The PDK used here is IHP SG13G2 with a modified .lib file: the timing, capacitance and power values were changed, while the .lef, .gds and wire RC files are unchanged. All results below are for the modified .lib, and differ from what the original PDK gives.

## src/rtl/alarm_clock_multi.sv

```systemverilog
// alarm_clock_multi: 24-hour timekeeper with NUM_ALARMS alarm slots, snooze,
// auto-timeout ringing and an optional 12-hour display format.
// Ports:
//   clk, rst                  system clock, synchronous active-high reset
//   btn_mode/next/up/down/snooze  single-cycle debounced button pulses
//   mode_12h                  display-only 12-hour format select
//   hr_tens..min_units        BCD display digits (time, or alarm edit_idx)
//   seconds                   binary seconds 0..59
//   pm                        12-hour mode and displayed hour >= 12
//   show_alarm, edit_field, edit_idx   edit status
//   alarm_en                  per-slot alarm enable
//   ringing, ring_idx, buzzer ring status (ring_idx 7 = snooze)
//   sec_tick                  one-cycle 1 Hz pulse
module alarm_clock_multi #(
   parameter int unsigned CLK_HZ     = 100000000,
   parameter int unsigned NUM_ALARMS = 4,
   parameter int unsigned SNOOZE_MIN = 5,
   parameter int unsigned RING_SEC   = 60
) (
   input  logic                  clk,
   input  logic                  rst,
   input  logic                  btn_mode,
   input  logic                  btn_next,
   input  logic                  btn_up,
   input  logic                  btn_down,
   input  logic                  btn_snooze,
   input  logic                  mode_12h,
   output logic [1:0]            hr_tens,
   output logic [3:0]            hr_units,
   output logic [2:0]            min_tens,
   output logic [3:0]            min_units,
   output logic [5:0]            seconds,
   output logic                  pm,
   output logic                  show_alarm,
   output logic [1:0]            edit_field,
   output logic [2:0]            edit_idx,
   output logic [NUM_ALARMS-1:0] alarm_en,
   output logic                  ringing,
   output logic [2:0]            ring_idx,
   output logic                  buzzer,
   output logic                  sec_tick
);

   localparam int unsigned PW       = (CLK_HZ > 1) ? $clog2(CLK_HZ) : 1;
   localparam int unsigned MAX_A    = 8;
   localparam logic [PW-1:0] PRE_TC = PW'(CLK_HZ - 1);
   localparam logic [7:0]  RING_TC  = 8'(RING_SEC - 1);
   localparam logic [10:0] SNZ_OFS  = 11'(SNOOZE_MIN);
   localparam logic [2:0]  LAST_IDX = 3'(NUM_ALARMS - 1);

   typedef enum logic [2:0] {
      S_RUN, S_SET_HR, S_SET_MIN, S_ALM_HR, S_ALM_MIN, S_RING
   } state_e;

   state_e                  state_q, state_d;
   logic [PW-1:0]           presc_q;
   logic                    tick_q;
   logic                    tick_w;
   logic [4:0]              hr_q, hr_d;
   logic [5:0]              min_q, min_d, sec_q, sec_d;
   logic [MAX_A-1:0][4:0]   ahr_q, ahr_d;
   logic [MAX_A-1:0][5:0]   amin_q, amin_d;
   logic [MAX_A-1:0]        en_q, en_d;
   logic [2:0]              idx_q, idx_d;
   logic [2:0]              ring_idx_q, ring_idx_d;
   logic [7:0]              rcnt_q, rcnt_d;
   logic                    snz_q, snz_d;
   logic [10:0]             snz_tgt_q, snz_tgt_d;

   logic [10:0]             mod_d;
   logic [10:0]             snz_sum;
   logic                    at_zero;
   logic                    hit;
   logic [2:0]              hit_idx;
   logic                    any_btn;

   logic [4:0]              disp_hr, disp_hr12;
   logic [5:0]              disp_min;

   function automatic logic [4:0] hr_step(input logic [4:0] v, input logic up);
      if (up) return (v == 5'd23) ? 5'd0 : v + 5'd1;
      else    return (v == 5'd0) ? 5'd23 : v - 5'd1;
   endfunction

   function automatic logic [5:0] min_step(input logic [5:0] v, input logic up);
      if (up) return (v == 6'd59) ? 6'd0 : v + 6'd1;
      else    return (v == 6'd0) ? 6'd59 : v - 6'd1;
   endfunction

   assign tick_w  = (presc_q == PRE_TC);
   assign any_btn = btn_mode | btn_next | btn_up | btn_down | btn_snooze;

   // Next-state, time advance, edits and match detection
   always_comb begin
      state_d    = state_q;
      idx_d      = idx_q;
      ring_idx_d = ring_idx_q;
      rcnt_d     = rcnt_q;
      snz_d      = snz_q;
      snz_tgt_d  = snz_tgt_q;
      ahr_d      = ahr_q;
      amin_d     = amin_q;
      en_d       = en_q;
      hr_d       = hr_q;
      min_d      = min_q;
      sec_d      = sec_q;
      hit        = 1'b0;
      hit_idx    = 3'd0;

      // Post-tick time; clock edit freezes time with seconds at zero
      if (state_q == S_SET_HR || state_q == S_SET_MIN) begin
         sec_d = 6'd0;
      end else if (tick_w) begin
         if (sec_q == 6'd59) begin
            sec_d = 6'd0;
            if (min_q == 6'd59) begin
               min_d = 6'd0;
               hr_d  = (hr_q == 5'd23) ? 5'd0 : hr_q + 5'd1;
            end else begin
               min_d = min_q + 6'd1;
            end
         end else begin
            sec_d = sec_q + 6'd1;
         end
      end

      mod_d   = 11'(hr_d) * 11'd60 + 11'(min_d);
      at_zero = tick_w && (sec_d == 6'd0);
      snz_sum = mod_d + SNZ_OFS;

      // Reverse scan so the lowest matching slot wins
      for (int i = int'(NUM_ALARMS) - 1; i >= 0; i--) begin
         if (en_q[i] && ahr_q[i] == hr_d && amin_q[i] == min_d) begin
            hit     = 1'b1;
            hit_idx = 3'(i);
         end
      end

      case (state_q)
         S_RUN: begin
            if (at_zero && (hit || (snz_q && mod_d == snz_tgt_q))) begin
               state_d    = S_RING;
               ring_idx_d = hit ? hit_idx : 3'd7;
               rcnt_d     = 8'd0;
            end else if (btn_mode) begin
               state_d = S_SET_HR;
               idx_d   = 3'd0;
            end
         end
         S_SET_HR, S_SET_MIN, S_ALM_HR, S_ALM_MIN: begin
            if (btn_mode) begin
               state_d = S_RUN;
               idx_d   = 3'd0;
            end else if (btn_next) begin
               case (state_q)
                  S_SET_HR:  state_d = S_SET_MIN;
                  S_SET_MIN: begin
                     state_d = S_ALM_HR;
                     idx_d   = 3'd0;
                  end
                  S_ALM_HR:  state_d = S_ALM_MIN;
                  default: begin
                     if (idx_q == LAST_IDX) begin
                        state_d = S_SET_HR;
                        idx_d   = 3'd0;
                     end else begin
                        state_d = S_ALM_HR;
                        idx_d   = idx_q + 3'd1;
                     end
                  end
               endcase
            end else if (btn_up || btn_down) begin
               case (state_q)
                  S_SET_HR:  hr_d = hr_step(hr_d, btn_up);
                  S_SET_MIN: min_d = min_step(min_d, btn_up);
                  S_ALM_HR:  ahr_d[idx_q] = hr_step(ahr_q[idx_q], btn_up);
                  default:   amin_d[idx_q] = min_step(amin_q[idx_q], btn_up);
               endcase
            end else if (btn_snooze && (state_q == S_ALM_HR || state_q == S_ALM_MIN)) begin
               en_d[idx_q] = ~en_q[idx_q];
            end
         end
         S_RING: begin
            // A button outranks the timeout when both land in one cycle
            if (any_btn) begin
               state_d = S_RUN;
               if (btn_snooze) begin
                  snz_d     = 1'b1;
                  snz_tgt_d = (snz_sum >= 11'd1440) ? snz_sum - 11'd1440 : snz_sum;
               end else begin
                  snz_d = 1'b0;
               end
            end else if (tick_w) begin
               if (rcnt_q == RING_TC) begin
                  state_d = S_RUN;
                  snz_d   = 1'b0;
               end else begin
                  rcnt_d = rcnt_q + 8'd1;
               end
            end
         end
         default: state_d = S_RUN;
      endcase
   end

   // State and datapath registers
   always_ff @(posedge clk) begin
      if (rst) begin
         state_q    <= S_RUN;
         presc_q    <= '0;
         tick_q     <= 1'b0;
         hr_q       <= 5'd0;
         min_q      <= 6'd0;
         sec_q      <= 6'd0;
         ahr_q      <= '0;
         amin_q     <= '0;
         en_q       <= '0;
         idx_q      <= 3'd0;
         ring_idx_q <= 3'd0;
         rcnt_q     <= 8'd0;
         snz_q      <= 1'b0;
         snz_tgt_q  <= 11'd0;
      end else begin
         state_q    <= state_d;
         presc_q    <= tick_w ? '0 : presc_q + PW'(1);
         tick_q     <= tick_w;
         hr_q       <= hr_d;
         min_q      <= min_d;
         sec_q      <= sec_d;
         ahr_q      <= ahr_d;
         amin_q     <= amin_d;
         en_q       <= en_d;
         idx_q      <= idx_d;
         ring_idx_q <= ring_idx_d;
         rcnt_q     <= rcnt_d;
         snz_q      <= snz_d;
         snz_tgt_q  <= snz_tgt_d;
      end
   end

   assign show_alarm = (state_q == S_ALM_HR) || (state_q == S_ALM_MIN);
   assign edit_field = (state_q == S_SET_HR  || state_q == S_ALM_HR)  ? 2'd1 :
                       (state_q == S_SET_MIN || state_q == S_ALM_MIN) ? 2'd2 : 2'd0;
   assign edit_idx   = idx_q;
   assign alarm_en   = en_q[NUM_ALARMS-1:0];
   assign ringing    = (state_q == S_RING);
   assign ring_idx   = ring_idx_q;
   assign buzzer     = ringing & ~sec_q[0];
   assign sec_tick   = tick_q;
   assign seconds    = sec_q;

   // Display source select and 12-hour mapping
   always_comb begin
      disp_hr   = show_alarm ? ahr_q[idx_q]  : hr_q;
      disp_min  = show_alarm ? amin_q[idx_q] : min_q;
      disp_hr12 = disp_hr;
      if (mode_12h) begin
         if (disp_hr == 5'd0)       disp_hr12 = 5'd12;
         else if (disp_hr > 5'd12)  disp_hr12 = disp_hr - 5'd12;
      end
   end

   assign pm        = mode_12h & (disp_hr >= 5'd12);
   assign hr_tens   = 2'(disp_hr12 / 5'd10);
   assign hr_units  = 4'(disp_hr12 % 5'd10);
   assign min_tens  = 3'(disp_min / 6'd10);
   assign min_units = 4'(disp_min % 6'd10);

endmodule

```

## config.mk

```make
export PLATFORM = ihp-sg13g2
export DESIGN_NAME = alarm_clock_multi
export DESIGN_NICKNAME = d
export VERILOG_FILES = /design/src/rtl/alarm_clock_multi.sv
export SDC_FILE = /design/constraint.sdc
export NUM_CORES = 1
export LEC_CHECK = 0
export BUFFER_PORTS_ARGS = -buffer_cell sg13g2_buf_2
export CORE_ASPECT_RATIO = 1.1
export CORE_MARGIN = 22
export CORE_UTILIZATION = 30
export DETAILED_ROUTE_END_ITERATION = 8
export HOLD_SLACK_MARGIN = 0.12
export LIB_FILES = /design/modified/sg13g2_stdcell_typ_1p20V_25C.lib
export PLACE_DENSITY = 0.51
export SLEW_MARGIN = 40
export SYNTH_ARGS = -nofsm -noshare
export SYNTH_HDL_FRONTEND = slang
export SYNTH_SLANG_ARGS = --single-unit
```

## constraint.sdc

```tcl
create_clock -name clk -period 3.34 [get_ports clk]
set_input_delay 0.668 -clock clk [delete_from_list [all_inputs] [get_ports clk]]
set_output_delay 0.668 -clock clk [all_outputs]
set_load 0.02 [all_outputs]
```

## ihp-sg13g2_excerpts/config.mk

```make
# Some lines of ihp-sg13g2/config.mk
# The design's config.mk overrides what is set with ?=.
export DONT_USE_CELLS += \
sg13g2_lgcp_1 \
sg13g2_sighold \
sg13g2_slgcp_1 \
sg13g2_dfrbp_2
export IO_PLACER_V ?= Metal2
export IO_PLACER_H ?= Metal3
export MIN_ROUTING_LAYER    ?= Metal2
export MAX_ROUTING_LAYER    ?= Metal5
```

## ihp-sg13g2_excerpts/tech.lef

```lef
# Some lines of ihp-sg13g2/lef/sg13g2_tech.lef
LAYER Metal2
  TYPE ROUTING ;
  DIRECTION VERTICAL ;
  PITCH 0.48 ;
  WIDTH 0.20 ;
END Metal2
LAYER Metal3
  TYPE ROUTING ;
  DIRECTION HORIZONTAL ;
  PITCH 0.42 ;
  WIDTH 0.20 ;
END Metal3
LAYER Metal4
  TYPE ROUTING ;
  DIRECTION VERTICAL ;
  PITCH 0.48 ;
  WIDTH 0.20 ;
END Metal4
LAYER Metal5
  TYPE ROUTING ;
  DIRECTION HORIZONTAL ;
  PITCH 0.42 ;
  WIDTH 0.20 ;
END Metal5
# Some lines of ihp-sg13g2/lef/sg13g2_stdcell.lef
SITE CoreSite
  CLASS CORE ;
  SIZE 0.48 BY 3.78 ;
END CoreSite
```

## ihp-sg13g2_excerpts/setRC.tcl

```tcl
# Some lines of ihp-sg13g2/setRC.tcl
# Resistance in kohm and capacitance in pF, per um of wire. Final timing uses extracted values instead.
set_layer_rc -layer Metal2 -resistance 2.53519E-03 -capacitance 1.69121E-04
set_layer_rc -layer Metal3 -resistance 1.54329E-03 -capacitance 1.82832E-04
set_layer_rc -layer Metal4 -resistance 6.31424E-04 -capacitance 1.66454E-04
set_layer_rc -layer Metal5 -resistance 6.84051E-04 -capacitance 8.57431E-05
set_wire_rc -signal -resistance 2.07259E-03 -capacitance 1.73072E-04
set_wire_rc -clock -resistance 2.48603E-03 -capacitance 1.44812E-04
```

## ihp-sg13g2_excerpts/modified/cells.lib

```liberty
/* modified .lib (not the original values) */
/* An excerpt, not the whole library; the values are the modified ones that the flow read. Cells:
   for some kinds of gate, the type with the most total area after synthesis of the first run. It
   also covers part of the worst setup path after synthesis of the first run. Delay tables are given
   for some arcs of that path, cut to the rows and columns near its slews and loads. Of an arc's
   conditions, only those that set its delay on the path are kept. The other tables are samples, cut
   to their first index points. Everything else is left out. */
/* /design/modified/sg13g2_stdcell_typ_1p20V_25C.lib (modified) */
library (sg13g2_stdcell_typ_1p20V_25C) {
  delay_model : table_lookup;
  capacitive_load_unit (1,pf);
  leakage_power_unit : "1pW";
  time_unit : "1ns";
  voltage_unit : "1V";
  nom_voltage : 1.2;
  power_lut_template (POWER_7x7ds1) {
    variable_1 : input_transition_time;
    variable_2 : total_output_net_capacitance;
  }
  lu_table_template (TIMING_DELAY_7x7ds1) {
    variable_1 : input_net_transition;
    variable_2 : total_output_net_capacitance;
  }
  power_lut_template (passive_POWER_7x1ds1) {
    variable_1 : input_transition_time;
  }
  cell (sg13g2_a21oi_1) {
    area : 9.072;
    cell_leakage_power : 58.3833;
    pin (Y) {
      direction : "output";
      function : "!((A1*A2)+B1)";
    }
    pin (A1) {
      direction : "input";
      capacitance : 0.00265225;
      rise_capacitance : 0.00262761;
      fall_capacitance : 0.00267689;
    }
    pin (A2) {
      direction : "input";
      capacitance : 0.00268355;
      rise_capacitance : 0.00272432;
      fall_capacitance : 0.00264278;
    }
    pin (B1) {
      direction : "input";
      capacitance : 0.0025329;
      rise_capacitance : 0.00259494;
      fall_capacitance : 0.00247086;
    }
  }
  cell (sg13g2_a221oi_1) {
    area : 14.5152;
    pin (Y) {
      direction : "output";
      function : "!((A1*A2)+(B1*B2)+C1)";
      timing () {
        related_pin : "B1";
        timing_sense : negative_unate;
        timing_type : combinational;
        when : "(A1 * !A2 * B2 * !C1)";
        cell_rise (TIMING_DELAY_7x7ds1) {
          index_1 ("0.0186, 0.0966, 0.174");
          index_2 ("0.001, 0.0234");
          values ( \
            "0.0706223, 0.219212", \
            "0.0903577, 0.241203", \
            "0.104774, 0.260419" \
          );
        }
      }
    }
    pin (A1) {
      direction : "input";
      capacitance : 0.00261056;
      rise_capacitance : 0.0025883;
      fall_capacitance : 0.00263283;
    }
    pin (A2) {
      direction : "input";
      capacitance : 0.00264217;
      rise_capacitance : 0.00268467;
      fall_capacitance : 0.00259969;
    }
    pin (B1) {
      direction : "input";
      capacitance : 0.00257359;
      rise_capacitance : 0.00256626;
      fall_capacitance : 0.00258091;
    }
    pin (B2) {
      direction : "input";
      capacitance : 0.00265812;
      rise_capacitance : 0.00271502;
      fall_capacitance : 0.00260123;
    }
    pin (C1) {
      direction : "input";
      capacitance : 0.00251319;
      rise_capacitance : 0.00258137;
      fall_capacitance : 0.00244502;
    }
  }
  cell (sg13g2_and2_1) {
    area : 9.072;
    cell_leakage_power : 86.6943;
    pin (X) {
      direction : "output";
      function : "(A*B)";
      timing () {
        related_pin : "A";
        timing_sense : positive_unate;
        timing_type : combinational;
        cell_rise (TIMING_DELAY_7x7ds1) {
          index_1 ("0.0186, 0.0966");
          index_2 ("0.001, 0.0234, 0.039");
          values ( \
            "0.0576788, 0.117521, 0.155543", \
            "0.0856839, 0.146373, 0.184329" \
          );
        }
      }
    }
    pin (A) {
      direction : "input";
      capacitance : 0.00249171;
      rise_capacitance : 0.00249348;
      fall_capacitance : 0.00248993;
    }
    pin (B) {
      direction : "input";
      capacitance : 0.0024854;
      rise_capacitance : 0.00253771;
      fall_capacitance : 0.00243309;
    }
  }
  cell (sg13g2_buf_1) {
    area : 7.2576;
    cell_leakage_power : 76.1187;
    pin (X) {
      direction : "output";
      function : "A";
      timing () {
        related_pin : "A";
        timing_sense : positive_unate;
        timing_type : combinational;
        cell_rise (TIMING_DELAY_7x7ds1) {
          index_1 ("0.0186, 0.0966, 0.174, 0.3294");
          index_2 ("0.001, 0.0234, 0.039");
          values ( \
            "0.0501979, 0.116468, 0.16048", \
            "0.083804, 0.15072, 0.194804", \
            "0.104826, 0.172487, 0.216486", \
            "0.134237, 0.204731, 0.248648" \
          );
        }
      }
    }
    pin (A) {
      direction : "input";
      capacitance : 0.00258026;
      rise_capacitance : 0.00261371;
      fall_capacitance : 0.00254682;
    }
  }
  cell (sg13g2_dfrbpq_1) {
    area : 48.9888;
    cell_leakage_power : 393.097;
    pin (Q) {
      direction : "output";
      function : "IQ";
      timing () {
        related_pin : "CLK";
        timing_sense : non_unate;
        timing_type : rising_edge;
        cell_rise (TIMING_DELAY_7x7ds1) {
          index_1 ("0.0186, 0.0966");
          index_2 ("0.001, 0.0234");
          values ( \
            "0.15006, 0.212694", \
            "0.186128, 0.249314" \
          );
        }
      }
    }
    pin (CLK) {
      direction : "input";
      capacitance : 0.00271429;
      rise_capacitance : 0.00290996;
      fall_capacitance : 0.002486;
      internal_power () {
        rise_power (passive_POWER_7x1ds1) {
          index_1 ("0.0186, 0.0966, 0.174");
          values ( \
            "0.00938978, 0.00906142, 0.00908386" \
          );
        }
      }
    }
    pin (D) {
      direction : "input";
      capacitance : 0.00139123;
      rise_capacitance : 0.00138134;
      fall_capacitance : 0.00140113;
    }
    pin (RESET_B) {
      direction : "input";
      capacitance : 0.00498493;
      rise_capacitance : 0.00499466;
      fall_capacitance : 0.00497681;
    }
    ff (IQ,IQN) {
      clear : "RESET_B'";
      clocked_on : "CLK";
      next_state : "D";
    }
  }
  cell (sg13g2_inv_1) {
    area : 5.4432;
    cell_leakage_power : 30.8716;
    pin (Y) {
      direction : "output";
      function : "!(A)";
      timing () {
        related_pin : "A";
        timing_sense : negative_unate;
        timing_type : combinational;
        cell_rise (TIMING_DELAY_7x7ds1) {
          index_1 ("0.0186, 0.0966");
          index_2 ("0.001, 0.0234");
          values ( \
            "0.0180969, 0.0747093", \
            "0.0350534, 0.112094" \
          );
        }
      }
    }
    pin (A) {
      direction : "input";
      capacitance : 0.00289612;
      rise_capacitance : 0.00294839;
      fall_capacitance : 0.00284387;
    }
  }
  cell (sg13g2_mux2_1) {
    area : 18.144;
    cell_leakage_power : 177.364;
    pin (X) {
      direction : "output";
      function : "(!S*A0)+(S*A1)";
      timing () {
        related_pin : "A1";
        timing_sense : positive_unate;
        timing_type : combinational;
        cell_rise (TIMING_DELAY_7x7ds1) {
          index_1 ("0.0966, 0.174, 0.3294");
          index_2 ("0.001, 0.0234");
          values ( \
            "0.0876416, 0.149011", \
            "0.105732, 0.169173", \
            "0.131321, 0.19921" \
          );
        }
      }
    }
    pin (A0) {
      direction : "input";
      capacitance : 0.00325324;
      rise_capacitance : 0.00330292;
      fall_capacitance : 0.00320355;
    }
    pin (A1) {
      direction : "input";
      capacitance : 0.00337499;
      rise_capacitance : 0.00342447;
      fall_capacitance : 0.00332551;
    }
    pin (S) {
      direction : "input";
      capacitance : 0.00590886;
      rise_capacitance : 0.00596301;
      fall_capacitance : 0.00585472;
    }
  }
  cell (sg13g2_nand2_1) {
    area : 7.2576;
    cell_leakage_power : 53.6221;
    pin (Y) {
      direction : "output";
      function : "!(A*B)";
      timing () {
        related_pin : "B";
        timing_sense : negative_unate;
        timing_type : combinational;
        cell_rise (TIMING_DELAY_7x7ds1) {
          index_1 ("0.0186, 0.0966, 0.174");
          index_2 ("0.001, 0.0234");
          values ( \
            "0.0233016, 0.0794086", \
            "0.0459682, 0.117456", \
            "0.0580254, 0.147928" \
          );
        }
      }
      internal_power () {
        related_pin : "B";
        rise_power (POWER_7x7ds1) {
          index_1 ("0.0186, 0.0966");
          index_2 ("0.001, 0.0234");
          values ( \
            "0.0013427, 0.00144426", \
            "0.0012377, 0.00135056" \
          );
        }
      }
    }
    pin (A) {
      direction : "input";
      capacitance : 0.00303023;
      rise_capacitance : 0.00307402;
      fall_capacitance : 0.00298643;
    }
    pin (B) {
      direction : "input";
      capacitance : 0.00312703;
      rise_capacitance : 0.00325083;
      fall_capacitance : 0.00300321;
    }
  }
  cell (sg13g2_nor2_1) {
    area : 7.2576;
    cell_leakage_power : 74.6312;
    pin (Y) {
      direction : "output";
      function : "!(A+B)";
      timing () {
        related_pin : "A";
        timing_sense : negative_unate;
        timing_type : combinational;
        cell_fall (TIMING_DELAY_7x7ds1) {
          index_1 ("0.0186, 0.0966, 0.174");
          index_2 ("0.001, 0.0234, 0.039");
          values ( \
            "0.0231352, 0.0705267, 0.102356", \
            "0.0473218, 0.113387, 0.14759", \
            "0.0611919, 0.145953, 0.185887" \
          );
        }
      }
      internal_power () {
        related_pin : "B";
        rise_power (POWER_7x7ds1) {
          index_1 ("0.0186, 0.0966, 0.174");
          index_2 ("0.001, 0.0234, 0.039");
          values ( \
            "0.00208262, 0.00247215, 0.00247449", \
            "0.00200484, 0.002236, 0.00226911", \
            "0.00214851, 0.00221537, 0.00223312" \
          );
        }
      }
    }
    pin (A) {
      direction : "input";
      capacitance : 0.00349678;
      rise_capacitance : 0.00346401;
      fall_capacitance : 0.00352956;
    }
    pin (B) {
      direction : "input";
      capacitance : 0.00335692;
      rise_capacitance : 0.00344169;
      fall_capacitance : 0.00327214;
    }
  }
  cell (sg13g2_o21ai_1) {
    area : 9.072;
    cell_leakage_power : 81.0496;
    pin (Y) {
      direction : "output";
      function : "!((A1+A2)*B1)";
      timing () {
        related_pin : "A1";
        timing_sense : negative_unate;
        timing_type : combinational;
        cell_rise (TIMING_DELAY_7x7ds1) {
          index_1 ("0.0186, 0.0966");
          index_2 ("0.001, 0.0234");
          values ( \
            "0.0588205, 0.196792", \
            "0.0839065, 0.225308" \
          );
        }
      }
    }
    pin (A1) {
      direction : "input";
      capacitance : 0.00418072;
      rise_capacitance : 0.00429558;
      fall_capacitance : 0.00406586;
    }
    pin (A2) {
      direction : "input";
      capacitance : 0.00414234;
      rise_capacitance : 0.00437415;
      fall_capacitance : 0.00391054;
    }
    pin (B1) {
      direction : "input";
      capacitance : 0.00397994;
      rise_capacitance : 0.00409153;
      fall_capacitance : 0.00386835;
    }
  }
  cell (sg13g2_or2_1) {
    area : 9.072;
    cell_leakage_power : 113.746;
    pin (X) {
      direction : "output";
      function : "(A+B)";
      timing () {
        related_pin : "A";
        timing_sense : positive_unate;
        timing_type : combinational;
        cell_rise (TIMING_DELAY_7x7ds1) {
          index_1 ("0.0186, 0.0966");
          index_2 ("0.001, 0.0234, 0.039");
          values ( \
            "0.035511, 0.0770748, 0.104438", \
            "0.0589242, 0.100818, 0.128214" \
          );
        }
      }
    }
    pin (A) {
      direction : "input";
      capacitance : 0.00271563;
      rise_capacitance : 0.00270523;
      fall_capacitance : 0.00272601;
    }
    pin (B) {
      direction : "input";
      capacitance : 0.00252683;
      rise_capacitance : 0.00258386;
      fall_capacitance : 0.0024698;
    }
  }
  cell (sg13g2_tiehi) {
    area : 7.2576;
    cell_leakage_power : 26.1297;
    pin (L_HI) {
      direction : "output";
      function : "1";
    }
  }
  cell (sg13g2_xnor2_1) {
    area : 14.5152;
    cell_leakage_power : 87.6452;
    pin (Y) {
      direction : "output";
      function : "!(A^B)";
      timing () {
        related_pin : "B";
        timing_sense : non_unate;
        timing_type : combinational;
        cell_rise (TIMING_DELAY_7x7ds1) {
          index_1 ("0.0966, 0.174");
          index_2 ("0.001, 0.0234, 0.039");
          values ( \
            "0.0792111, 0.227034, 0.321863", \
            "0.0978465, 0.263022, 0.358868" \
          );
        }
      }
    }
    pin (A) {
      direction : "input";
      capacitance : 0.00663371;
      rise_capacitance : 0.00667288;
      fall_capacitance : 0.00659455;
    }
    pin (B) {
      direction : "input";
      capacitance : 0.00600421;
      rise_capacitance : 0.00602934;
      fall_capacitance : 0.00597907;
    }
  }
}
```

The following results are with the modified .lib, not the original.
== The excerpt's cells in the synthesized netlist of the first run ==
{| class="wikitable"
|+ Cells by type
! cell !! number !! area (µm²)
|-
| dfrbpq_1 || 170 || 8328.1
|-
| nor2_1 || 283 || 2053.9
|-
| nand2_1 || 178 || 1291.9
|-
| buf_1 || 175 || 1270.1
|-
| a21oi_1 || 126 || 1143.1
|-
| xnor2_1 || 73 || 1059.6
|-
| o21ai_1 || 97 || 880.0
|-
| mux2_1 || 38 || 689.5
|-
| and2_1 || 45 || 408.2
|-
| a221oi_1 || 25 || 362.9
|-
| inv_1 || 46 || 250.4
|-
| or2_1 || 17 || 154.2
|-
| tiehi || 1 || 7.3
|-
| types not in the excerpt (23) || 463 || 5126.8
|-
| all cells || 1737 || 23025.9
|}

== Cell delays on the worst setup path before layout of the first run ==
Ideal clock, no wire load.

* Kind: register to output
* Launch clock arrival: 0.0000 ns

{| class="wikitable"
|+ Arc by arc
! cell !! timing arc !! edges !! input transition (ns) !! load (pF) !! arc delay (ns) !! output arrival (ns)
|-
| dfrbpq_1 || CLK->Q || rise->rise || 0.0000 || 0.0226 || 0.2018 || 0.2018
|-
| buf_1 || A->X || rise->rise || 0.0961 || 0.0239 || 0.1518 || 0.3536
|-
| nor2b_1 || B_N->Y || rise->rise || 0.1070 || 0.0117 || 0.1574 || 0.5110
|-
| nor2b_1 || B_N->Y || rise->rise || 0.1108 || 0.0026 || 0.1094 || 0.6204
|-
| buf_1 || A->X || rise->rise || 0.0484 || 0.0221 || 0.1257 || 0.7461
|-
| buf_1 || A->X || rise->rise || 0.0998 || 0.0281 || 0.1650 || 0.9111
|-
| a22oi_1 || B1->Y || rise->fall || 0.1243 || 0.0030 || 0.0597 || 0.9708
|-
| nand4_1 || D->Y || fall->rise || 0.0418 || 0.0026 || 0.0432 || 1.0139
|-
| buf_1 || A->X || rise->rise || 0.0348 || 0.0239 || 0.1249 || 1.1388
|-
| mux2_1 || A1->X || rise->rise || 0.1067 || 0.0026 || 0.0944 || 1.2333
|-
| buf_1 || A->X || rise->rise || 0.0280 || 0.0219 || 0.1160 || 1.3493
|-
| nor2_1 || A->Y || rise->fall || 0.0986 || 0.0116 || 0.0792 || 1.4285
|-
| nand2_1 || B->Y || fall->rise || 0.0557 || 0.0027 || 0.0390 || 1.4674
|-
| a21oi_1 || A2->Y || rise->fall || 0.0297 || 0.0026 || 0.0404 || 1.5078
|-
| a221oi_1 || B1->Y || fall->rise || 0.0385 || 0.0027 || 0.0871 || 1.5950
|-
| a21oi_1 || A2->Y || rise->fall || 0.0807 || 0.0260 || 0.1322 || 1.7271
|-
| xnor2_1 || B->Y || fall->rise || 0.1316 || 0.0200 || 0.2197 || 1.9468
|}

* Arrival: 1.9468 ns
* Data required time: 2.6720 ns
* Setup slack: 0.7252 ns

The following results are with the modified .lib, not the original.
==> results of run 1 <==
==> what timing repair did <==
| action | in CTS | in global routing |
|---|---|---|
| endpoints found under the hold margin | 0 | 0 |
| setup endpoints to repair | 0 | 14 |
| resized for setup | 0 | 1 |
| setup buffers | 0 | 2 |
==> worst register-to-register path: stages (launching register included) <==
cell,delay [ns]
dfrbpq_1,0.21
nand4_1,0.23
nor4_2,0.21
and4_1,0.27
buf_1,0.22
a21oi_1,0.20
a221oi_1,0.26
xor2_1,0.27
nor3_1,0.11
nor3_2,0.17
o21ai_1,0.09
xnor2_1,0.14
a221oi_1,0.12
mux2_1,0.16
a221oi_1,0.09
==> registers in the layout (all words and copies together) (netlist names) <==
| register | flops |
|---|---|
| amin_q | 48 |
| ahr_q | 40 |
| presc_q | 27 |
| snz_tgt_q | 11 |
| en_q | 8 |
| rcnt_q | 8 |
| min_q | 6 |
| seconds | 6 |
| hr_q | 5 |
| edit_idx | 3 |
| ring_idx | 3 |
| state_q | 3 |
| sec_tick | 1 |
| snz_q | 1 |
==> layout by cell type (no fill, tap or decap), types with 3 or more instances in the layout <==
master and count:
or3_1 6, and4_1 20, nor4_1 11, nand2b_1 26, nor2_1 283, or2_1 17, nor3_1 102, tiehi 170
dfrbpq_1 170, buf_1 106, mux2_1 38, a22oi_1 66, a221oi_1 25, a21oi_1 126, nand3_1 59, buf_16 49
xor2_1 30, nor2b_1 19, or4_1 3, a21o_1 15, nand2_2 4, and2_1 45, nor4_2 4, inv_1 56
and3_1 10, nand4_1 32, nand2_1 178, o21ai_1 97, buf_2 43, nand3b_1 6, xnor2_1 73
==> worst min-delay path by stage <==
stage                                       start                 endpoint  slack [ns]
after floorplan            ahr_q[25]$_SDFFE_PP0P_   ahr_q[25]$_SDFFE_PP0P_        0.25
after global placement    amin_q[34]$_SDFFE_PP0P_  amin_q[34]$_SDFFE_PP0P_        0.26
after detailed placement  amin_q[34]$_SDFFE_PP0P_  amin_q[34]$_SDFFE_PP0P_        0.26
after CTS                 amin_q[34]$_SDFFE_PP0P_  amin_q[34]$_SDFFE_PP0P_        0.27
after global routing       ahr_q[35]$_SDFFE_PP0P_   ahr_q[35]$_SDFFE_PP0P_        0.28
final                     amin_q[24]$_SDFFE_PP0P_  amin_q[24]$_SDFFE_PP0P_        0.27
==> synth_stat cells, drive strengths merged <==
| master | number |
|---|---|
| a22oi | 66 |
| nor2b | 20 |
| and4 | 20 |
| a21oi | 127 |
| and3 | 10 |
| nor3 | 104 |
| nand2b | 26 |
| a21o | 15 |
| or2 | 17 |
| inv | 47 |
| mux2 | 38 |
| or3 | 6 |
| or4 | 3 |
| buf | 219 |
| a221oi | 25 |
| dfrbpq | 170 |
| nor4 | 15 |
| nand3 | 59 |
| nand4 | 32 |
| nor2 | 284 |
| xnor2 | 73 |
| and2 | 45 |
| o21ai | 97 |
| tiehi | 1 |
| nand3b | 6 |
| nand2 | 182 |
| xor2 | 30 |
==> cells by family (layout without fill, tap and decap cells) <==
logic type,Yosys count,after routing,share of synthesized area (%)
xor gates and xnor gates,103,103,6.49
buffers and inverters,266,256,9.37
AOI/OAI and AO/OA,330,330,14.4
DFF,170,170,36.2
muxes,38,38,2.99
and+or+nand+nor,829,829,30.6
other,1,170,0.0315
==> layout make-up <==
class / count / area [um^2] / share of cell area, %
multi-input combinational: 1300 / 12500 / 48.6
sequential: 170 / 8330 / 32.3
clock buffer: 49 / 2220 / 8.61
tie: 170 / 1230 / 4.78
timing repair buffer: 150 / 1170 / 4.55
inverter: 47 / 258 / 0.998
clock inverter: 10 / 54.4 / 0.211
==> stage by stage <==
stage	cells	hold WS (ns)	area (um^2)
after global placement	1835	0.258	23500
final	1896	0.268	25800
after floorplan	1906	0.248	24300
after CTS	1894	0.267	25800
after global routing	1896	0.281	25800
after detailed placement	1835	0.261	23500
==> where the power goes <==
| part | total (mW) | switching (mW) | internal, mW |
|---|---|---|---|
| combinational | 0.316 | 0.222 | 0.0940 |
| clock | 3.28 | 0.871 | 2.41 |
| sequential | 2.37 | 0.00922 | 2.36 |
| total | 5.96 | 1.10 | 4.86 |
==> routing by layer <==
layer,share of wire (%),track usage [%],vias to the layer above
Metal1,-,-,6115
Metal2,54,17.7,5473
Metal3,42,10.7,324
Metal4,4.0,0.108,10
Metal5,0.12,0,-
==> impl_metrics.env, run 1 <==
export IMPL_powerDensity_mw_per_mm2=231
export IMPL_worstPathMaxFanout=8
export IMPL_netlist_top_cells_area="dfrbpq_1 (36%), nor2_1 (8.9%), nand2_1 (5.6%), buf_1 (5.5%), a21oi_1 (5.0%)"
export IMPL_slew_headroom_pct=76.1
export IMPL_netlist_area_mm2=0.0230
export IMPL_route_metal4_wl_mm=2.16
export IMPL_end_kind="primary output"
export IMPL_tap_cells=0
export IMPL_crit_buf_inv=3
export IMPL_grt_usage_pct=6.94
export IMPL_arrival_ns=2.41
export IMPL_antenna_found_initial=0
export IMPL_drc=0
export IMPL_path_depth=13
export IMPL_yosys_area_top_type_share_pct=36.2
export IMPL_area_growth_pct=12.1
export IMPL_critical_path_max_stage_delay_ns=0.34
export IMPL_cts_buffers=49
export IMPL_cts_tree="built"
export IMPL_die_h_um=335
export IMPL_num_vias=11900
export IMPL_grt_pass1_wl_mm=82.5
export IMPL_cellLeakagePower_nw=1530
export IMPL_min_period_over_period_pct=92.2
export IMPL_critPathTopFamily="simple AND/OR/NAND/NOR gates"
export IMPL_final_nets=1896
export IMPL_drt_iter0_markers=736
export IMPL_crit_chain="buf_1, and2_1, nor2b_1, buf_1, a22oi_1, and4_1, a21oi_1, and2_1, nand3_1, o21ai_1, nand2_1, nand3_1, buf_2"
export IMPL_min_delay_path_depth=2
export IMPL_grt_max_degree=17
export IMPL_ys_ff_latch=170
export IMPL_cp_start_kind="flip-flop"
export IMPL_gp_congestion=0.458
export IMPL_wl_per_cell_um=28.7
export IMPL_finalSetupViolCount=0
export IMPL_drive_gt1_share_pct=5.64
export IMPL_first_pass_iters=5
export IMPL_cts_sinks=170
export IMPL_htree_levels=5
export IMPL_period_needed_ns=3.08
export IMPL_die_area_mm2=0.103
export IMPL_hold_buffers=0
export IMPL_syn_area_per_cell_um2=13.3
export IMPL_dpl_worst_slack_ns=0.325
export IMPL_ir_drop_mv=7.45
export IMPL_metal3WireLength_mm=23.0
export IMPL_cp_slowest_cell="nor2b_1"
export IMPL_die_x_um=308
export IMPL_syn_inst=1737
export IMPL_required_ns=2.67
export IMPL_endpoint="min_units[2]"
export IMPL_fin_util_pct=34.0
export IMPL_portBuffers=43
export IMPL_wl_mm=54.4
export IMPL_io_pins=44
export IMPL_grt_overflow=0
export IMPL_fin_skew_ns=0.0134
export IMPL_fin_ws_ns=0.259
export IMPL_worst_setup_path_type="reg2out"
export IMPL_start_util_pct=30.4
export IMPL_path_clk_slew_ns=0.02
export IMPL_outcome="finished with violations"
export IMPL_worst_slew_pin_slew_ns=0.599
export IMPL_r2r_slack_ns=0.47
export IMPL_yosys_warnings=1
export IMPL_rows=76
export IMPL_core_area_mm2=0.0758
export IMPL_violations="max-fanout violations"
export IMPL_grt_pass1_vias=11700
export IMPL_cts_buffer_depth=3
export IMPL_num_fill_cells=5040
export IMPL_ys_types=36
export IMPL_rsz0062_at_grt="false"
export IMPL_insertion_delay_ns=0.32
export IMPL_hold_viol_final=0
export IMPL_cts_root_buf="buf_16"
export IMPL_p_total_mw=5.96
export IMPL_finalMaxSlewViolations=0
export IMPL_wl_metal2_mm=29.1
export IMPL_drv_fanout=1
export IMPL_crit_start="edit_idx[0]$_SDFFE_PP0P_"
export IMPL_ant_nets=0
export IMPL_avgViaCountPerCell=6.29
export IMPL_hold_path_class="reg2reg"
export IMPL_place_hpwl_mm=43.4
export IMPL_ys_seq_area_share_pct=36.2
export IMPL_reg2reg_from="presc_q[20]$_SDFF_PP0_"
export IMPL_r2r_end="snz_tgt_q[8]$_SDFFE_PP0P_"
export IMPL_maxCapViolations=0
export IMPL_diodes=0
export IMPL_timing_fmax_mhz=325
export IMPL_yosys_area_top_type="dfrbpq_1"
export IMPL_tns_ns=0
export IMPL_r2r_cells=14
Power figures use the tool's default switching activity.
==> inputs of run 2 (changes only) <==
--- a/config.mk
+++ b/config.mk
@@ -6,13 +6,15 @@
 export NUM_CORES = 1
 export LEC_CHECK = 0
 export BUFFER_PORTS_ARGS = -buffer_cell sg13g2_buf_2
+export CELL_PAD_IN_SITES_DETAIL_PLACEMENT = 0
+export CELL_PAD_IN_SITES_GLOBAL_PLACEMENT = 1
 export CORE_ASPECT_RATIO = 1.1
 export CORE_MARGIN = 22
 export CORE_UTILIZATION = 30
 export DETAILED_ROUTE_END_ITERATION = 8
 export HOLD_SLACK_MARGIN = 0.12
 export LIB_FILES = /design/modified/sg13g2_stdcell_typ_1p20V_25C.lib
-export PLACE_DENSITY = 0.51
+export PLACE_DENSITY = 0.6
 export SLEW_MARGIN = 40
 export SYNTH_ARGS = -nofsm -noshare
 export SYNTH_HDL_FRONTEND = slang
The following results are with the modified .lib, not the original.
==> run 2 against run 1 <==
- the run still ends with max-fanout violations unresolved
- clock power barely moved
- count of clock-buffer cells in the layout did not move
- sequential power barely moved
- final area grew 0.20%
- flip-flop and latch count stayed put
- sequential share of layout area decreased by 0.063 points
- global-route usage grew 0.18 points
- combinational power barely moved
- worst hold slack about the same
- critical path depth is 2 lower
- die area stayed put
- critical path type unchanged
==> impl_metrics.env, run 2 (synthesis gave the netlist of run 1 again) <==
export IMPL_largest_reg_flops=48
export IMPL_min_period_over_period_pct=91.5
export IMPL_portBuffers=43
export IMPL_fin_util_pct=34.1
export IMPL_first_pass_iters=5
export IMPL_die_h_um=335
export IMPL_wl_per_cell_um=29.4
export IMPL_worst_slew_pin_slew_ns=0.604
export IMPL_die_x_um=308
export IMPL_antenna_found_initial=0
export IMPL_htree_levels=5
export IMPL_num_fill_cells=5074
export IMPL_arrival_ns=2.39
export IMPL_finalMaxSlewViolations=0
export IMPL_final_nets=1901
export IMPL_start_util_pct=30.4
export IMPL_worst_setup_path_type="reg2out"
export IMPL_rsz0062_at_grt="false"
export IMPL_insertion_delay_ns=0.32
export IMPL_cts_buffers=49
export IMPL_core_area_mm2=0.0758
export IMPL_wl_mm=55.9
export IMPL_hold_viol_final=0
export IMPL_cts_buffer_depth=3
export IMPL_p_clk_share_pct=55.0
export IMPL_cts_tree="built"
export IMPL_rows=76
export IMPL_dpl_worst_slack_ns=0.376
export IMPL_crit_buf_inv=3
export IMPL_powerDensity_mw_per_mm2=231
export IMPL_violations="max-fanout violations"
export IMPL_timing_fmax_mhz=327
export IMPL_drv_fanout=1
export IMPL_period_needed_ns=3.06
export IMPL_tns_ns=0
export IMPL_cellLeakagePower_nw=1530
export IMPL_r2r_cells=15
export IMPL_top_regs="amin_q (48), ahr_q (40), presc_q (27)"
export IMPL_fin_skew_ns=0.0213
export IMPL_cp_start_kind="flip-flop"
export IMPL_switchingPower_mw=1.10
export IMPL_final_cell_mix="nor2_1 (283), nand2_1 (178), dfrbpq_1 (170), tiehi (170), a21oi_1 (124)"
export IMPL_num_vias=12000
export IMPL_dpl_cell_area_mm2=0.0236
export IMPL_ant_nets=0
export IMPL_die_area_mm2=0.103
export IMPL_grt_usage_pct=7.12
export IMPL_critical_path_max_stage_delay_ns=0.27
export IMPL_ir_drop_mv=10.1
export IMPL_end_kind="primary output"
export IMPL_finalSetupViolCount=0
export IMPL_area_growth_pct=12.3
export IMPL_cp_slowest_cell="dfrbpq_1"
export IMPL_fin_area_mm2=0.0259
export IMPL_seqPwrFrac_pct=39.7
export IMPL_drt_iter0_markers=696
export IMPL_place_hpwl_mm=44.5
export IMPL_grt_pass1_vias=11900
export IMPL_endpoint="min_units[1]"
export IMPL_crit_top_cell="buf_1"
export IMPL_crit_start="edit_idx[1]$_SDFFE_PP0P_"
export IMPL_grt_pass1_wl_mm=84.5
export IMPL_r2r_slack_ns=0.37
export IMPL_fin_ws_ns=0.283
export IMPL_slew_headroom_pct=75.9
export IMPL_grt_max_degree=17
export IMPL_cell_internal_pwr_mw=4.86
export IMPL_drc=0
export IMPL_r2r_end="rcnt_q[1]$_SDFFE_PP0P_"
export IMPL_cts_sinks=170
export IMPL_worstPathMaxFanout=8
export IMPL_grt_overflow=0
export IMPL_drive_gt1_share_pct=5.84
export IMPL_avgViaCountPerCell=6.30
export IMPL_cts_root_buf="buf_16"
export IMPL_io_pins=44
export IMPL_path_clk_slew_ns=0.02
export IMPL_p_comb_share_pct=5.3
export IMPL_cts_setup_buffers=0
export IMPL_layout_commonest_cell="nor2_1"
export IMPL_switching_share_pct=18.5
export IMPL_hold_ws_ns=0.267
export IMPL_required_ns=2.67
export IMPL_maxCapViolations=0
export IMPL_hold_path_class="reg2reg"
export IMPL_outcome="finished with violations"
export IMPL_reg2reg_from="presc_q[18]$_SDFF_PP0_"
export IMPL_critPathTopFamily="simple AND/OR/NAND/NOR gates"
export IMPL_crit_chain="and2_1, nor2b_1, buf_1, buf_1, a22oi_1, and4_1, a21oi_1, nand2b_1, xnor2_1, o21ai_1, buf_2"
export IMPL_gp_congestion=0.471
export IMPL_tap_cells=0
export IMPL_diodes=0
export IMPL_largest_register="amin_q"
export IMPL_path_depth=11
[run 2: changes by cell type in the layout (fill, tap and decap cells not counted)]
cell	previous run	this run
a21oi_2	1	3
buf_1	106	109
buf_2	43	45
a21oi_1	126	124
[run 2: power groups by stage]
stage / Sequential (mW) / Combinational [mW] / Clock, mW
final: 2.37 / 0.318 / 3.28
after floorplan: 2.38 / 0.245 / 0
after global routing: 2.37 / 0.355 / 3.42
after CTS: 2.37 / 0.317 / 3.32
after detailed placement: 2.38 / 0.315 / 0
after global placement: 2.38 / 0.315 / 0
[run 2: worst min-delay path by stage]
stage	from	endpoint	cells after the start
4_1_cts	amin_q[34]$_SDFFE_PP0P_	amin_q[34]$_SDFFE_PP0P_	2
6_report	amin_q[34]$_SDFFE_PP0P_	amin_q[34]$_SDFFE_PP0P_	2
5_1_grt	amin_q[34]$_SDFFE_PP0P_	amin_q[34]$_SDFFE_PP0P_	2
2_1_floorplan	ahr_q[25]$_SDFFE_PP0P_	ahr_q[25]$_SDFFE_PP0P_	2
3_3_place_gp	amin_q[34]$_SDFFE_PP0P_	amin_q[34]$_SDFFE_PP0P_	2
3_5_place_dp	amin_q[34]$_SDFFE_PP0P_	amin_q[34]$_SDFFE_PP0P_	2
[run 2: layout make-up]
type	instances	area [um^2]	share of cell area, %
multi-input cells	1300	12600	48.5
repair buffers	155	1210	4.69
tie cells	170	1230	4.77
flip-flops and latches	170	8330	32.2
inverters	47	258	0.996
clock inverters	10	54.4	0.210
clock buffers	49	2220	8.59
[run 2: stage by stage]
| stage | total power [mW] | cells |
|---|---|---|
| after floorplan | 2.62 | 1906 |
| after global placement | 2.70 | 1842 |
| after detailed placement | 2.70 | 1842 |
| after CTS | 6.01 | 1901 |
| after global routing | 6.14 | 1901 |
| final | 5.97 | 1901 |
[run 2: worst register-to-register path: stages, from the launching register on]
cell	delay, ns
dfrbpq_1	0.20
nand4_1	0.23
nor4_2	0.21
nand4_1	0.33
buf_1	0.22
buf_1	0.19
nor3_1	0.18
nor2b_1	0.08
a21oi_1	0.21
xnor2_1	0.23
nand3_1	0.11
mux2_1	0.11
a221oi_1	0.19
nand3_1	0.17
nand2_2	0.13
o21ai_1	0.08
[run 2: repair_timing]
action	CTS	global route
hold endpoints to repair	0	0
gates resized for setup	0	5
hold buffers	0	0
endpoints found under the setup margin	0	5
[run 2: routing by layer]
layer | vias up | part of all wire (%) | routed length [um] | track usage (%)
Metal5 | - | 0.043 | 24 | 0
Metal4 | 4 | 3.8 | 2120 | 0.195
Metal3 | 295 | 44 | 24400 | 11.4
Metal2 | 5536 | 52 | 29300 | 17.5
Metal1 | 6132 | - | - | -
==> inputs of run 3 (changes only) <==
--- a/config.mk
+++ b/config.mk
@@ -14,7 +14,7 @@
 export DETAILED_ROUTE_END_ITERATION = 8
 export HOLD_SLACK_MARGIN = 0.12
 export LIB_FILES = /design/modified/sg13g2_stdcell_typ_1p20V_25C.lib
-export PLACE_DENSITY = 0.6
+export PLACE_DENSITY = 0.62
 export SLEW_MARGIN = 40
 export SYNTH_ARGS = -nofsm -noshare
 export SYNTH_HDL_FRONTEND = slang
==> constraint.sdc (replaced) <==
create_clock -name clk -period 2.8 [get_ports clk]
set_input_delay 0.56 -clock clk [delete_from_list [all_inputs] [get_ports clk]]
set_output_delay 0.56 -clock clk [all_outputs]
set_load 0.02 [all_outputs]
The following results are with the modified .lib, not the original.
==> run 3 against run 2 <==
- the flow still finishes with violations (max-fanout violations)
- global-route usage hardly changed
- final area is 2.3% higher
- wire length hardly changed
- clock skew is 0.0084 ns lower
- clock power is 20% higher
- combinational power is 23% higher
- first-iteration DRC count is 3.3% lower
- critical path depth is 4 higher
- worst hold slack worse by 0.0020 ns
- setup slack worse by 0.10 ns
- flip-flop and latch count stayed put
- via count is 1.2% higher
- highest routed layer unchanged
==> impl_metrics.env, run 3 (synthesis gave the netlist of run 1 again) <==
export IMPL_arrival_ns=2.81
export IMPL_r2r_end="rcnt_q[4]$_SDFFE_PP0P_"
export IMPL_gp_congestion=0.465
export IMPL_layout_commonest_cell="nor2_1"
export IMPL_hold_viol_final=0
export IMPL_path_clk_slew_ns=0.02
export IMPL_dpl_cell_area_mm2=0.0238
export IMPL_finalMaxSlewViolations=0
export IMPL_r2r_cells=15
export IMPL_area_growth_pct=14.8
export IMPL_min_period_over_period_pct=93.5
export IMPL_final_nets=1956
export IMPL_violations="max-fanout violations"
export IMPL_route_metal4_wl_mm=1.68
export IMPL_drt_iter0_markers=673
export IMPL_cts_buffer_depth=3
export IMPL_drv_fanout=1
export IMPL_cts_buffers=49
export IMPL_period_needed_ns=2.62
export IMPL_start_util_pct=30.4
export IMPL_required_ns=2.99
export IMPL_worst_setup_path_type="reg2reg"
export IMPL_drive_gt1_share_pct=8.13
export IMPL_place_hpwl_mm=44.2
export IMPL_tap_cells=0
export IMPL_hold_path_class="reg2reg"
export IMPL_endpoint="rcnt_q[4]$_SDFFE_PP0P_"
export IMPL_cellLeakagePower_nw=1510
export IMPL_worst_slew_pin_slew_ns=0.602
export IMPL_die_x_um=308
export IMPL_first_pass_iters=5
export IMPL_final_cells=1956
export IMPL_worstPathMaxFanout=7
export IMPL_portBuffers=43
export IMPL_min_delay_path_depth=2
export IMPL_finalSetupViolCount=0
export IMPL_powerDensity_mw_per_mm2=270
export IMPL_die_h_um=335
export IMPL_io_pins=44
export IMPL_fin_skew_ns=0.0129
export IMPL_cp_start_kind="flip-flop"
export IMPL_fin_area_mm2=0.0264
export IMPL_end_kind="flip-flop"
export IMPL_reg2reg_from="presc_q[4]$_SDFF_PP0_"
export IMPL_cts_sinks=170
export IMPL_final_cell_mix="nor2_1 (280), nand2_1 (177), tiehi (170)"
export IMPL_maxCapViolations=0
export IMPL_crit_start="presc_q[4]$_SDFF_PP0_"
export IMPL_timing_fmax_mhz=382
export IMPL_dpl_worst_slack_ns=0.0239
export IMPL_slew_headroom_pct=76.0
export IMPL_ir_drop_mv=5.77
export IMPL_grt_overflow=0
export IMPL_largest_register="amin_q"
export IMPL_grt_usage_pct=7.08
export IMPL_top_regs="amin_q (48), ahr_q (40), presc_q (27)"
export IMPL_wl_mm=55.9
export IMPL_avgViaCountPerCell=6.19
export IMPL_die_area_mm2=0.103
export IMPL_metal3WireLength_mm=23.7
export IMPL_cts_tree="built"
export IMPL_r2r_slack_ns=0.18
export IMPL_wl_per_cell_um=28.6
export IMPL_ant_nets=0
export IMPL_cts_root_buf="buf_16"
export IMPL_rows=76
export IMPL_num_vias=12100
export IMPL_fin_ws_ns=0.183
export IMPL_grt_pass1_wl_mm=84.0
export IMPL_largest_reg_flops=48
export IMPL_diodes=0
export IMPL_drc=0
export IMPL_outcome="finished with violations"
export IMPL_insertion_delay_ns=0.32
export IMPL_placedCellCount=1866
export IMPL_fin_util_pct=34.9
export IMPL_wl_metal2_mm=30.5
export IMPL_grt_pass1_vias=11800
export IMPL_htree_levels=5
export IMPL_antenna_found_initial=0
export IMPL_grt_max_degree=17
export IMPL_core_area_mm2=0.0758
==> run 3: cell count changes in the layout (fill, tap and decap cells not counted), sizes merged <==
cell / change
buf: +55
==> run 3: worst min path at each step <==
stage                                         end  slack, ns                     from
final                      ahr_q[20]$_SDFFE_PP0P_       0.27   ahr_q[20]$_SDFFE_PP0P_
after global routing       ahr_q[20]$_SDFFE_PP0P_       0.27   ahr_q[20]$_SDFFE_PP0P_
after CTS                  ahr_q[20]$_SDFFE_PP0P_       0.27   ahr_q[20]$_SDFFE_PP0P_
after detailed placement   ahr_q[20]$_SDFFE_PP0P_       0.26   ahr_q[20]$_SDFFE_PP0P_
after global placement    amin_q[42]$_SDFFE_PP0P_       0.26  amin_q[42]$_SDFFE_PP0P_
after floorplan            ahr_q[25]$_SDFFE_PP0P_       0.25   ahr_q[25]$_SDFFE_PP0P_
==> run 3: cell type report <==
type	count	area, um^2
fillers	5063	49400
multi-input cells	1300	12600
flip-flops and latches	170	8340
clock buffers	49	2220
repair buffers	210	1720
tie cells	170	1230
inverters	47	258
clock inverters	10	54.4
==> run 3: through the flow <==
step	setup TNS (ns)	total power [mW]	hold slack, ns
after floorplan	0	3.13	0.248
after global placement	0	3.22	0.257
after detailed placement	0	3.22	0.261
after CTS	0	7.18	0.266
after global routing	-0.0797	7.34	0.274
final	0	7.15	0.265
==> run 3: report_power, final <==
group / total, mW / switching, mW / internal (mW)
clock network: 3.93 / 1.06 / 2.87
logic: 0.392 / 0.268 / 0.124
registers: 2.82 / 0.0120 / 2.81
total: 7.15 / 1.33 / 5.81
==> run 3: critical path: stages (launching register included) <==
cell,delay (ns)
dfrbpq_1,0.22
nand4_1,0.19
nor4_2,0.19
and4_2,0.26
buf_1,0.10
nand4_1,0.15
nand2_2,0.14
a21oi_2,0.06
o21ai_1,0.21
nand4_1,0.16
buf_4,0.13
mux2_1,0.11
nor4_2,0.20
nand3_1,0.16
nand2_2,0.13
o21ai_1,0.08
==> run 3: per-layer routing <==
| layer | up-vias | GRT usage [%] | share of wire (%) |
|---|---|---|---|
| Metal1 | 6238 | - | - |
| Metal3 | 235 | 10.9 | 42 |
| Metal5 | - | 0 | 0.0054 |
| Metal2 | 5637 | 17.9 | 55 |
| Metal4 | 2 | 0.232 | 3.0 |
==> run 3: repair_timing <==
| item | 4_1_cts | 5_1_grt |
|---|---|---|
| setup buffers | 1 | 30 |
| pin swaps | 2 | 23 |
| hold buffers | 0 | 0 |
| setup endpoints to repair | 6 | 31 |
| gates resized for setup | 10 | 32 |
